==> src/rtl/instr_fetch.sv <==
// Instruction fetch stage: issues one instruction-memory read at a time,
// holds the fetched word in a single output slot for decode, and handles
// PC redirects by discarding any response that belongs to the old stream.
module instr_fetch #(
  parameter logic [31:0] RESET_PC = 32'h0000_0000
) (
  input  logic        clk,
  input  logic        rst,
  output logic        imem_req,
  output logic [31:0] imem_addr,
  input  logic        imem_gnt,
  input  logic        imem_rvalid,
  input  logic [31:0] imem_rdata,
  input  logic        redirect,
  input  logic [31:0] redirect_pc,
  output logic        if_valid,
  input  logic        if_ready,
  output logic [31:0] if_instr,
  output logic [31:0] if_pc,
  output logic [31:0] if_pc4
);

  localparam logic [31:0] NOP = 32'h0000_0013;

  // REQ: may issue; WAIT: response owed to current stream;
  // DROP: response owed to a stream a redirect has abandoned.
  typedef enum logic [1:0] {REQ, WAIT, DROP} state_t;

  state_t      state, state_nxt;
  // The PC is always word aligned, so only the upper 30 bits are stored;
  // incrementing them wraps modulo 2^32 on the full address.
  logic [31:2] pc;
  logic        slot_free;
  logic        load;

  // Output slot can accept a new word if empty or being consumed this cycle.
  assign slot_free = !if_valid || if_ready;
  // A response is kept only if it belongs to the live stream and no redirect
  // arrives alongside it.
  assign load      = (state == WAIT) && imem_rvalid && !redirect;
  assign imem_addr = {pc, 2'b00};

  // Next-state and request logic.
  // NOTE: every output of this block gets a default first, so no path can
  // leave a value unassigned and infer a latch.
  always_comb begin
    state_nxt = state;
    imem_req  = 1'b0;
    case (state)
      REQ: begin
        imem_req = slot_free && !rst;
        if (imem_req && imem_gnt) begin
          state_nxt = redirect ? DROP : WAIT;
        end
      end
      WAIT: begin
        if (imem_rvalid) begin
          state_nxt = REQ;
        end else if (redirect) begin
          state_nxt = DROP;
        end
      end
      DROP: begin
        if (imem_rvalid) begin
          state_nxt = REQ;
        end
      end
      default: state_nxt = REQ;
    endcase
  end

  // State register.
  // NOTE: sequential state is written with non-blocking assignments so every
  // register samples pre-edge values regardless of block ordering.
  always_ff @(posedge clk or posedge rst) begin
    if (rst) begin
      state <= REQ;
    end else begin
      state <= state_nxt;
    end
  end

  // Program counter: redirect wins, otherwise step past each kept word.
  always_ff @(posedge clk or posedge rst) begin
    if (rst) begin
      pc <= RESET_PC[31:2];
    end else if (redirect) begin
      pc <= redirect_pc[31:2];
    end else if (load) begin
      pc <= pc + 30'd1;
    end
  end

  // Output slot: load fetched word, hold under back-pressure, flush on redirect.
  always_ff @(posedge clk or posedge rst) begin
    if (rst) begin
      if_valid <= 1'b0;
      if_instr <= NOP;
      if_pc    <= RESET_PC;
      if_pc4   <= RESET_PC + 32'd4;
    end else if (redirect) begin
      if_valid <= 1'b0;
    end else if (load) begin
      if_valid <= 1'b1;
      if_instr <= imem_rdata;
      if_pc    <= {pc, 2'b00};
      if_pc4   <= {pc + 30'd1, 2'b00};
    end else if (if_valid && if_ready) begin
      if_valid <= 1'b0;
    end
  end

endmodule
==> config.mk <==
export PLATFORM = asap7
export DESIGN_NAME = instr_fetch
export DESIGN_NICKNAME = d
export VERILOG_FILES = /design/src/rtl/instr_fetch.sv
export SDC_FILE = /design/constraint.sdc
export NUM_CORES = 1
export LEC_CHECK = 0
export BUFFER_PORTS_ARGS = -buffer_cell BUFx3_ASAP7_75t_R
export CORE_MARGIN = 2
export CORE_UTILIZATION = 35
export CORNER = BC
export CTS_CLUSTER_SIZE = 14
export DETAILED_ROUTE_END_ITERATION = 7
export GPL_TIMING_DRIVEN = 0
export PLACE_DENSITY = 0.64
export SYNTH_ARGS = -nofsm -noshare
export SYNTH_HDL_FRONTEND = slang
export SYNTH_SLANG_ARGS = --single-unit
==> constraint.sdc <==
# times in ps, capacitances in fF
create_clock -name clk -period 715 [get_ports clk]
set_input_delay 107.25 -clock clk [delete_from_list [all_inputs] [get_ports clk]]
set_output_delay 107.25 -clock clk [all_outputs]
set_load 5 [all_outputs]
# Yosys cells after proc, flatten, opt, wreduce, memory -nomap -nowiden
# Cells that the tools add are included.
# totals
register_bits	125
inputBits	70
output_inout_bits	130
wordCells	39
# classes
n_addsub	1
n_eq_ne	5
mux	12
n_bitwise	1
reduce_logical	14
# op_table
op	count
$mux W30	2
$add A30 B1 Y30 const B	1
$mux W2	5
$pmux W2 S3	1
$logic_and A1 B1 Y1	5
$mux W1	4
$ne A2 B2 Y1 const B	2
$logic_not A1 Y1	3
$ne A3 B3 Y1 const B	1
$reduce_and A3 Y1	1
$reduce_bool A3 Y1	1
$eq A2 B1 Y1 const B	1
$eq A2 B2 Y1 const B	1
$logic_not A2 Y1	1
$reduce_and A2 Y1	1
$reduce_bool A2 Y1	1
$logic_or A1 B1 Y1	1
$not A1 Y1	1

# Depth between registers and ports, before layout
# Gate-level depths: netlist of run 1.
# depth
word_depth	6
depth_mapped	8
mapped_depth_nobuf	5

# Least setup slack after synthesis of run 1
# OpenSTA, ideal clock, no wires.
# synth_timing
path_kind	input-to-output
startpoint	input port if_ready
endpoint	output port imem_req
arrival_ps	157.8
required_time_ps	607.8
path_slack_ps	449.9
stages	3
n_path_buf	0
path_cell_list	NOR2x1 -> NOR2x1 -> AND3x1
# synth_between
elab_chain_len	3
# synth_lines
element	line_no	text
start: declaration	17	input logic if_ready,
$logic_or A1 B1 Y1	37	assign slot_free = !if_valid || if_ready;
$logic_and A1 B1 Y1	51	imem_req = slot_free && !rst;
$mux W1	49	case (state)
end: declaration	9	output logic imem_req,
# No other way between the ends.

# Worst setup path after layout of run 1
# Ends and elaborated chain as after synthesis.

==> metrics.md, run 1 <==
| Metric | Value |
|---|---|
| GR Overflow Total | 0 |
| Worst setup SP type | input port |
| VDD IR max | 2.68 mV |
| Total power | 1.15 mW |
| Worst Path Buf+Inv | 2 |
| Nets | roughly 1100 |
| Initial Utilization | 35.7% |
| P_leak | approximately 63 nW |
| Delay-heaviest family, CP | simple AND/OR/NAND/NOR gates |
| Worst slew pin tran | 131 ps |
| PwrDens | 9280 nW/um^2 |
| Most frequent cells in the layout | 194 x BUFx3, 128 x INVx1, 125 x DFFASRHQNx1, 125 x TIEHIx1, 77 x OR3x1 |
| Final Hold Viols | 0 |
| Post-DR wirelength/cell | 2.43 um |
| Worst Path Max Fanout | 3 |
| Cell Chain, Critical Path | BUFx3, NOR2x1, NOR2x1, AND3x1, BUFx3 |
| Skew-Pair Late Insertion Delay | 63 ps |
| Syn. warnings | 1 |
| Setup crit end kind | output port |
| Post-CTS Repair Setup Buffers | 0 |
| Core area | 257 sq um |
| Final Max Slew Viols | 0 |
| Final wirelength | 2.73 mm |
| Fmax | 3.53 GHz |
| MaxCap Viol Count | 0 |
| M2 Track Usage GR | 18.0% |
| Worst Hold End | if_pc[2]$_DFFE_PP0P_ |
| First-pass GRT wire length | 4.05 mm |
| DRC | 0 |
| CP Data Required Time | 608 ps |
| Status | complete, no violations |
| R2r worst-path depth | 7 |
| Yosys cell types | 29 |
| Die Ht | 20.2 um |
| H-tree depth | 4 |
| M4 Usage GRT | 3.85% |
| Async S/R FF share, synth | 100% |
| Seq/Total Area, Yosys | 51.6% |
| Fillers | 1428 |
| Antenna cells | 0 |
| Vias in the first global route | 6678 |
| Die area | 408 sq um |
| Busiest grt layer | M2 |
| Root Driver | BUFx4 |
| CTS buffer count | 17 |
| Rel. slew slack | about three fifths |
| Crit Path Class | input port to output port |
| Die Wd | a little over 20 um |
| Hold path start | if_pc[2]$_DFFE_PP0P_ |
| Hold depth | 1 |
| Vias | 7272 |
| Syn Area/Cell | 0.141 sq um |
| I/O pin total | 200 |
| TritonCTS Sinks | 125 |
| Post-synthesis register bit count | 125 |
| Drt pass-1 iters | 4 |
| Most common library cell in the layout ignoring fill and taps | BUFx3 |
| Period utilisation layout | 39.6% |
| Vias per inst | 6.48 |
| Post-Syn Area | ~92 sq um |
| Min Tclk post-route | 283 ps |
| Antenna violation net count after detailed routing | 0 |
| Setup violators final | 0 |
| CTS hold repair buffers | 0 |
| Share of post-route cells with drive strength above 1 | 40.1% |
| TNS Setup | 0 ps |
| Sequential standard cell area | 47.4 sq um |
| Port buffer count | roughly 190 |
| Drt initial violations | 134 |
| Post-route clock skew | 5.35 ps |
| Slowest cell delay on critical path | 19 ps |
| Pin count of the biggest net entering global routing | 55 |
| CTS tree | done |
| Flop2flop setup slack | between 400 and 500 ps |
| Clock tree buffer depth | 2 |
| Worst Hold Class | flop to flop |
| Data arrival, critical path | 176 ps |
| Cells after Synth | between 600 and 700 |
| Unrepaired setup endpoints after global routing | false |
| Multi-input logic area | between 30 and 40 sq um |
| Row count | 59 |
| CTS clk-pin slew, worst paths | around 11 ps |
| RD Place Congestion | 0.554 |
| FF-to-FF End | pc[30]$_DFFE_PP0P_ |
| Area Overhead vs Synth | 34.6% |
| Total track usage | between 8 and 9% |
| Dpl hpwl | around 2.1 mm |
| M3 usage in global routing | 14.3% |
| Post-CTS sizing | 0 |
| Post-synth top flop | DFFASRHQNx1 |
| CP max stage cell | AND3x1 |
| FF-to-FF Start | pc[3]$_DFFE_PP0P_ |
==> cell type report <==
class / count / share of cell area (%)
Tap cell: 118 / 2.78
Buffer: 52 / 3.22
Multi-Input combinational cell: 344 / 28.1
Timing Repair Buffer: 193 / 14.0
Inverter: 129 / 4.58
Clock buffer: 24 / 3.85
Sequential cell: 125 / 38.3
Clock inverter: 7 / 0.483
Tie cell: 131 / 4.63
==> metal layers <==
| layer | share of wire [%] | vias to the layer above | wire length (um) |
|---|---|---|---|
| M1 | - | 2670 | - |
| M2 | 39 | 3994 | 1070 |
| M3 | 43 | 470 | 1180 |
| M4 | 11 | 138 | 287 |
| M5 | 7.0 | 0 | 191 |
| M6 | 0 | 0 | 0 |
| M7 | 0 | - | 0 |
==> Yosys cell counts, types with 7 or more instances <==
library cell / number / area (sq um)
AO22x1: 12 / 1.57
AO221x1: 7 / 1.02
OA21x2: 61 / 6.23
OR3x1: 77 / 6.74
OR4x1: 14 / 1.43
OAI21x1: 10 / 1.17
AO21x1: 54 / 4.72
OR5x1: 7 / 0.816
BUFx2: 47 / 3.43
XNOR2x2: 21 / 3.37
NOR2x1: 8 / 0.700
DFFASRHQNx1: 125 / 47.4
INVx1: 129 / 5.64
AND2x2: 32 / 2.80
AND3x1: 12 / 1.05
==> report_power, final <==
group	internal [mW]	switching, mW	total [mW]
logic	0.207	0.262	0.469
clock network	0.191	0.115	0.306
registers	0.343	0.0292	0.373
==> registers in the layout, indices dropped and copies added (netlist names) <==
register	cells
if_instr	32
if_pc4	30
if_pc	30
pc	30
state	2
if_valid	1
==> cell families after synthesis <==
kind of cell    share of synthesized area [%]
other cells                            0.0952
simple gates                             16.4
flops                                    51.6
xor+xnor                                 4.05
buf+inv                                  10.5
compound gates                           17.5
==> how the worst max path moves through the flow <==
stage / startpoint / to / cells past startpoint
floorplan: rst / if_instr[0]$_DFFE_PP1P_ / 1
global placement: rst / if_instr[1]$_DFFE_PP1P_ / 2
detailed placement: imem_rvalid / if_pc4[4]$_DFFE_PP0P_ / 8
CTS: if_ready / imem_req / 5
global route: if_valid$_DFFE_PP0P_ / imem_req / 4
finish: if_ready / imem_req / 5
==> through the flow <==
stage	instance area [sq um]	hold WS (ps)	cells	setup slack, ps	utilization, %
2_1_floorplan	97.6	37.0	781	279	-
3_3_place_gp	118	39.2	1090	162	45.8
3_5_place_dp	118	39.8	1092	427	46.0
4_1_cts	124	40.1	1123	431	48.1
5_1_grt	124	41.1	1123	427	48.1
6_report	124	39.8	1123	432	48.1
No activity file was read; power rests on OpenSTA's default activity.
==> run 2: changes to the inputs <==
- clock period: 715 -> 275 ps (I/O delays scaled with it)
==> metrics.md, run 2 (synthesis results as in run 1) <==
| Metric | Value |
|---|---|
| FF-to-FF Start | pc[3]$_DFFE_PP0P_ |
| Multi-input logic area | 34.8 sq um (unchanged) |
| Final Hold Viols | 0 (unchanged) |
| Core area | 257 sq um (unchanged) |
| Setup violators final | 0 (unchanged) |
| Antenna violation net count after detailed routing | 0 (unchanged) |
| Nets | 1091 (+2.6%) |
| MaxCap Viol Count | 0 (unchanged) |
| R2r worst-path depth | 7 (unchanged) |
| Root Driver | BUFx4 |
| Worst Hold Class | input port to async pin |
| Die Wd | 20.2 um (unchanged) |
| First-pass GRT wire length | 4.09 mm (+0.86%) |
| Dpl hpwl | 2.11 mm (+1.7%) |
| PwrDens | 23500 nW/um^2 (+150%) |
| Post-route clock skew | 5.97 ps (+0.623 ps) |
| Rel. slew slack | 62.8% (+3.9 points) |
| DRC | 0 (unchanged) |
| CTS buffer count | 17 (unchanged) |
| Vias in the first global route | 6824 (+2.2%) |
| Unrepaired setup endpoints after global routing | false |
| Post-CTS sizing | 0 (unchanged) |
| DP Area | 118 sq um (unchanged) |
| Clock tree buffer depth | 2 (unchanged) |
| Area Overhead vs Synth | 36.5% |
| Most common library cell in the layout ignoring fill and taps | BUFx3 |
| Most frequent cells in the layout | 194 x BUFx3, 128 x INVx1, 125 x DFFASRHQNx1, 125 x TIEHIx1, 77 x OR3x1 |
| Row count | 59 (unchanged) |
| H-tree depth | 4 (unchanged) |
| Crit Path Class | flop to flop |
| Port buffer count | 191 (unchanged) |
| Status | complete, no violations |
| Initial Utilization | 35.7% (unchanged) |
| Fillers | 1423 (-0.35%) |
| Die area | 408 sq um (unchanged) |
| TritonCTS Sinks | 125 (unchanged) |
| Total track usage | 8.11% (+0.10 points) |
| Post-DR wirelength/cell | 2.40 um (-1.2%) |
| GR Overflow Total | 0 (unchanged) |
| Drt pass-1 iters | 4 (unchanged) |
| P_leak | 63.4 nW (+1.3%) |
| Share of post-route cells with drive strength above 1 | 41.8% (+1.7 points) |
| Vias | 7430 (+2.2%) |
| Largest Register | if_instr |
| Setup crit end kind | flop |
| Sequential standard cell area | 47.4 sq um (unchanged) |
| Antenna cells | 0 (unchanged) |
| Worst Path Max Fanout | 10 (+7) |
| Total power | 2.95 mW (+160%) |
| Skew-Pair Late Insertion Delay | 64 ps (about the same) |
| Pin count of the biggest net entering global routing | 51 (-7.3%) |
| CTS tree | done |
| Worst setup SP type | flop |
| Layout Cell Area excl Fill | 125 sq um (+1.4%) |
| Period utilisation layout | a little over nine tenths |
| Max reg flops | 32 (unchanged) |
| CP Data Required Time | 321 ps (-287 ps) |
| Vias per inst | 6.45 (-0.40%) |
| CP max stage cell | DFFASRHQNx1 |
| Post-CTS Repair Setup Buffers | 0 (unchanged) |
| Min Tclk post-route | 261 ps |
| CTS clk-pin slew, worst paths | 13 ps (+2 ps) |
| Data arrival, critical path | 307 ps (+131 ps) |
| Drt initial violations | 169 (+26%) |
| FF-to-FF End | pc[30]$_DFFE_PP0P_ |
| Final wirelength | 2.76 mm (+1.3%) |
| VDD IR max | 6.83 mV (+160%) |
| Flop2flop setup slack | 14 ps (-439 ps) |
| Cell Chain, Critical Path | OR4x1, BUFx3, OR3x2, BUFx3, OR4x1, AO221x1, NAND2x1 |
| Slowest cell delay on critical path | 58 ps (+39 ps) |
| Die Ht | 20.2 um (unchanged) |
| RD Place Congestion | 0.549 (-0.90%) |
| Final Max Slew Viols | 0 (unchanged) |
| I/O pin total | 200 (unchanged) |
| Worst slew pin tran | 119 ps (-12.4 ps) |
| Fmax | 3.83 GHz |
## run 2: stage by stage
stage	setup slack (ps)	instances	hold WS [ps]	TNS [ps]	util, %
finish	14.2	1152	2.21	0	48.8
global route	8.55	1152	0.0235	0	48.8
CTS	16.2	1140	0.0775	0	48.4
detailed placement	21.5	1092	38.9	0	46.0
global placement	-6.19	1090	38.4	-13.6	45.8
floorplan	42.9	781	37.0	0	-
## run 2: timing repair
action                                  4_1_cts  5_1_grt
hold buffers                                 16       12
hold endpoints to repair                     23       12
endpoints found under the setup margin        0        0
## run 2: worst max path at each step
stage | start | to | slack [ps] | cells after the start
3_5_place_dp | pc[3]$_DFFE_PP0P_ | pc[30]$_DFFE_PP0P_ | 21 | 7
6_report | pc[3]$_DFFE_PP0P_ | pc[30]$_DFFE_PP0P_ | 14 | 7
5_1_grt | pc[3]$_DFFE_PP0P_ | pc[30]$_DFFE_PP0P_ | 9 | 7
3_3_place_gp | rst | if_instr[4]$_DFFE_PP1P_ | -6 | 2
4_1_cts | pc[3]$_DFFE_PP0P_ | pc[30]$_DFFE_PP0P_ | 16 | 7
2_1_floorplan | pc[3]$_DFFE_PP0P_ | pc[12]$_DFFE_PP0P_ | 43 | 7
## run 2: routing by layer
metal	GRT usage [%]	up-vias	wire, um
M4	3.62	141	290
M3	15.2	495	1240
M7	0	-	0
M2	17.8	4068	1050
M1	-	2726	-
M6	0	0	0
M5	3.47	0	173
## run 2: report_power, final
group,leakage (nW),internal (mW),total [mW],switching [mW]
clock network,4.57,0.433,0.752,0.319
registers,14.5,0.892,0.967,0.0745
logic,44.3,0.546,1.23,0.687
total,63.4,1.87,2.95,1.08
## run 2: worst max-delay path: cells and delay by family (launching register included)
kind                   cells  cell delay (ps)
AND/OR/NAND/NOR            4              103
buffers and inverters      2               48
AO/OA/AOI/OAI              1               29
flip-flops                 1               58
## run 2: cell type report
type                       count  area share (%)
buffer                        52            3.17
clock buffer                  20            3.20
clock inverter                12           0.814
inverter                     129            4.52
multi-input combinational    344            27.8
sequential                   125            37.8
tap                          118            2.74
tie                          131            4.57
timing repair buffer         221            15.5
==> run 3: changes to the inputs <==
- HOLD_SLACK_MARGIN: default -> 5.0
- PLACE_DENSITY: 0.64 -> 0.61
==> metrics.md, run 3 (synthesis results as in run 1) <==
| Metric | Value |
|---|---|
| CTS tree | done |
| Core area | 257 sq um (unchanged) |
| Final core utilization | 49.8% (+1.1 points) |
| Cell Chain, Critical Path | OR4x1, BUFx3, OR3x2, BUFx3, OR4x1, XNOR2x2, AO21x1 |
| P_leak | 64.9 nW (+2.3%) |
| Crit Path Class | flop to flop |
| Psw | 1.08 mW (+0.25%) |
| Final wirelength | 2.77 mm (+0.33%) |
| Final Max Slew Viols | 0 (unchanged) |
| Setup crit end kind | flop |
| Min Tclk post-route | 258 ps (-3.25 ps) |
| Area Overhead vs Synth | 39.5% |
| Flop pwr share | 33.2% (+0.5 points) |
| CTS clk-pin slew, worst paths | 11 ps (-2 ps) |
| H-tree depth | 4 (unchanged) |
| TNS Setup | 0 ps (unchanged) |
| Clock tree buffer depth | 2 (unchanged) |
| Data arrival, critical path | 304 ps (-3 ps) |
| Post-CTS Repair Setup Buffers | 0 (unchanged) |
| Worst Path Max Fanout | 10 (unchanged) |
| Dpl hpwl | 2.10 mm (-0.56%) |
| CP Data Required Time | 321 ps (about the same) |
| FF-to-FF Start | pc[3]$_DFFE_PP0P_ |
| Period utilisation layout | 93.7% (-1.2 points) |
| First-pass GRT wire length | 4.10 mm (+0.34%) |
| Vias in the first global route | 7010 (+2.7%) |
| Delay-heaviest family, CP | simple AND/OR/NAND/NOR gates |
| CTS buffer count | 17 (unchanged) |
| Post-Place Cells | 1092 (unchanged) |
| Die Wd | 20.2 um (unchanged) |
| Drt initial violations | 183 (+8.3%) |
| Port buffer count | 191 (unchanged) |
| CP max stage cell | DFFASRHQNx1 |
| Clock power share | 24.2% (-1.3 points) |
| Worst Hold Class | input port to flop |
| Most common library cell in the layout ignoring fill and taps | BUFx3 |
| Pint | 1.84 mW (-1.7%) |
| Most frequent cells in the layout | 194 x BUFx3, 128 x INVx1, 125 x DFFASRHQNx1, 125 x TIEHIx1, 118 x BUFx2 |
| Antenna cells | 0 (unchanged) |
| Root Driver | BUFx4 |
| Row count | 59 (unchanged) |
| Combinational share of power | 42.6% (+0.8 points) |
| Status | complete, no violations |
| Nets | 1133 (+3.8%) |
| Fin cells | 1193 (+3.6%) |
| Post-DR wirelength/cell | 2.32 um (-3.1%) |
| Unrepaired setup endpoints after global routing | false |
| Worst slew pin tran | 158 ps (+39.2 ps) |
| Worst Path Buf+Inv | 2 (unchanged) |
| I/O pin total | 200 (unchanged) |
| Setup violators final | 0 (unchanged) |
| TritonCTS Sinks | 125 (unchanged) |
| Slowest cell delay on critical path | 58 ps (about the same) |
| Die Ht | 20.2 um (unchanged) |
| Skew-Pair Late Insertion Delay | 63 ps (about the same) |
| RD Place Congestion | 0.549 (about the same) |
| Final Hold Viols | 0 (unchanged) |
| Die area | 408 sq um (unchanged) |
| Hold path start | imem_rdata[3] |
| Critical Path Source | pc[3]$_DFFE_PP0P_ |
| Post-route clock skew | 4.67 ps (-1.30 ps) |
| Initial Utilization | 35.7% (unchanged) |
| VDD IR max | 7.12 mV (+4.2%) |
| PwrDens | 22800 nW/um^2 (-3.1%) |
| Total track usage | 8.07% (-0.038 points) |
| MaxCap Viol Count | 0 (unchanged) |
| Worst setup SP type | flop |
| Vias per inst | 6.51 (+1.0%) |
| Vias | 7771 (+4.6%) |
| Pin count of the biggest net entering global routing | 54 (+5.9%) |
| Share of post-route cells with drive strength above 1 | 44.0% (+2.2 points) |
| Drt pass-1 iters | 4 (unchanged) |
| DRC | 0 (unchanged) |
| Total power | 2.92 mW (-1.0%) |
| Antenna violation net count after detailed routing | 0 (unchanged) |
| Largest Register | if_instr |
| Fmax | 3.88 GHz (+1.3%) |
| Fillers | 1429 (+0.42%) |
| Rel. slew slack | 50.6% (-12 points) |
| Fraction of power spent switching nets | 37.1% (+0.47 points) |
| GR Overflow Total | 0 (unchanged) |
| Max reg flops | 32 (unchanged) |
## run 3: cell count changes in the layout (fill, tap and decap cells not counted), sizes merged
cell | previous run | this run
BUF | 293 | 334
## run 3: final timing paths
| check | end | slack [ps] | cells after the start |
|---|---|---|---|
| hold reg to reg | if_pc4[30]$_DFFE_PP0P_ | 39 | 1 |
| setup / recovery | pc[20]$_DFFE_PP0P_ | 17 | 7 |
| max in group asynchronous | if_instr[0]$_DFFE_PP1P_ | 135 | 5 |
| setup reg to reg | pc[20]$_DFFE_PP0P_ | 17 | 7 |
| hold / removal | if_instr[3]$_DFFE_PP0P_ | 8 | 3 |
| min in group asynchronous | if_pc4[15]$_DFFE_PP0P_ | 9 | 3 |
## run 3: worst reg2reg max path, delay by kind of cell, from the launching register on
kind,cells,stage delay (ps)
xor gates and xnor gates,1,24
DFF,1,58
and+or+nand+nor,3,101
buffers and inverters,2,45
AOI/OAI and AO/OA,1,14
## run 3: per-layer routing
| layer | global-route usage, % | wire length, um | vias to the layer above |
|---|---|---|---|
| M7 | 0 | 0 | - |
| M6 | 0 | 0 | 0 |
| M5 | 3.02 | 157 | 0 |
| M4 | 3.55 | 276 | 131 |
| M3 | 15.6 | 1280 | 521 |
| M2 | 17.5 | 1060 | 4310 |
| M1 | - | - | 2809 |
## run 3: cell type report
cell class	count	area, sq um	share of cell area [%]
sequential	125	47.4	37.0
tie	131	5.73	4.47
clock buffer	19	3.62	2.82
timing repair buffer	263	22.5	17.5
inverter	129	5.67	4.42
buffer	52	3.98	3.11
multi-input combinational	344	34.8	27.2
tap	118	3.44	2.68
clock inverter	12	1.08	0.842
## run 3: timing repair
action	in CTS	in global routing
hold buffers	68	2
resized for setup	0	0
endpoints found under the hold margin	72	2
## run 3: stage by stage
stage	worst slack, ps	hold slack, ps	cell area (sq um)
final	17.4	8.04	128
after floorplan	42.9	37.0	97.6
after CTS	17.9	5.16	128
after global placement	-7.82	38.2	118
after detailed placement	22.5	38.5	118
after global routing	10.4	5.11	128
## run 3: power groups by stage
stage	clock network, mW	registers, mW	logic (mW)
CTS	0.717	0.969	1.26
finish	0.708	0.969	1.25
detailed placement	0	0.981	1.23
global route	0.740	0.977	1.30
global placement	0	0.983	1.23
floorplan	0	0.975	0.812
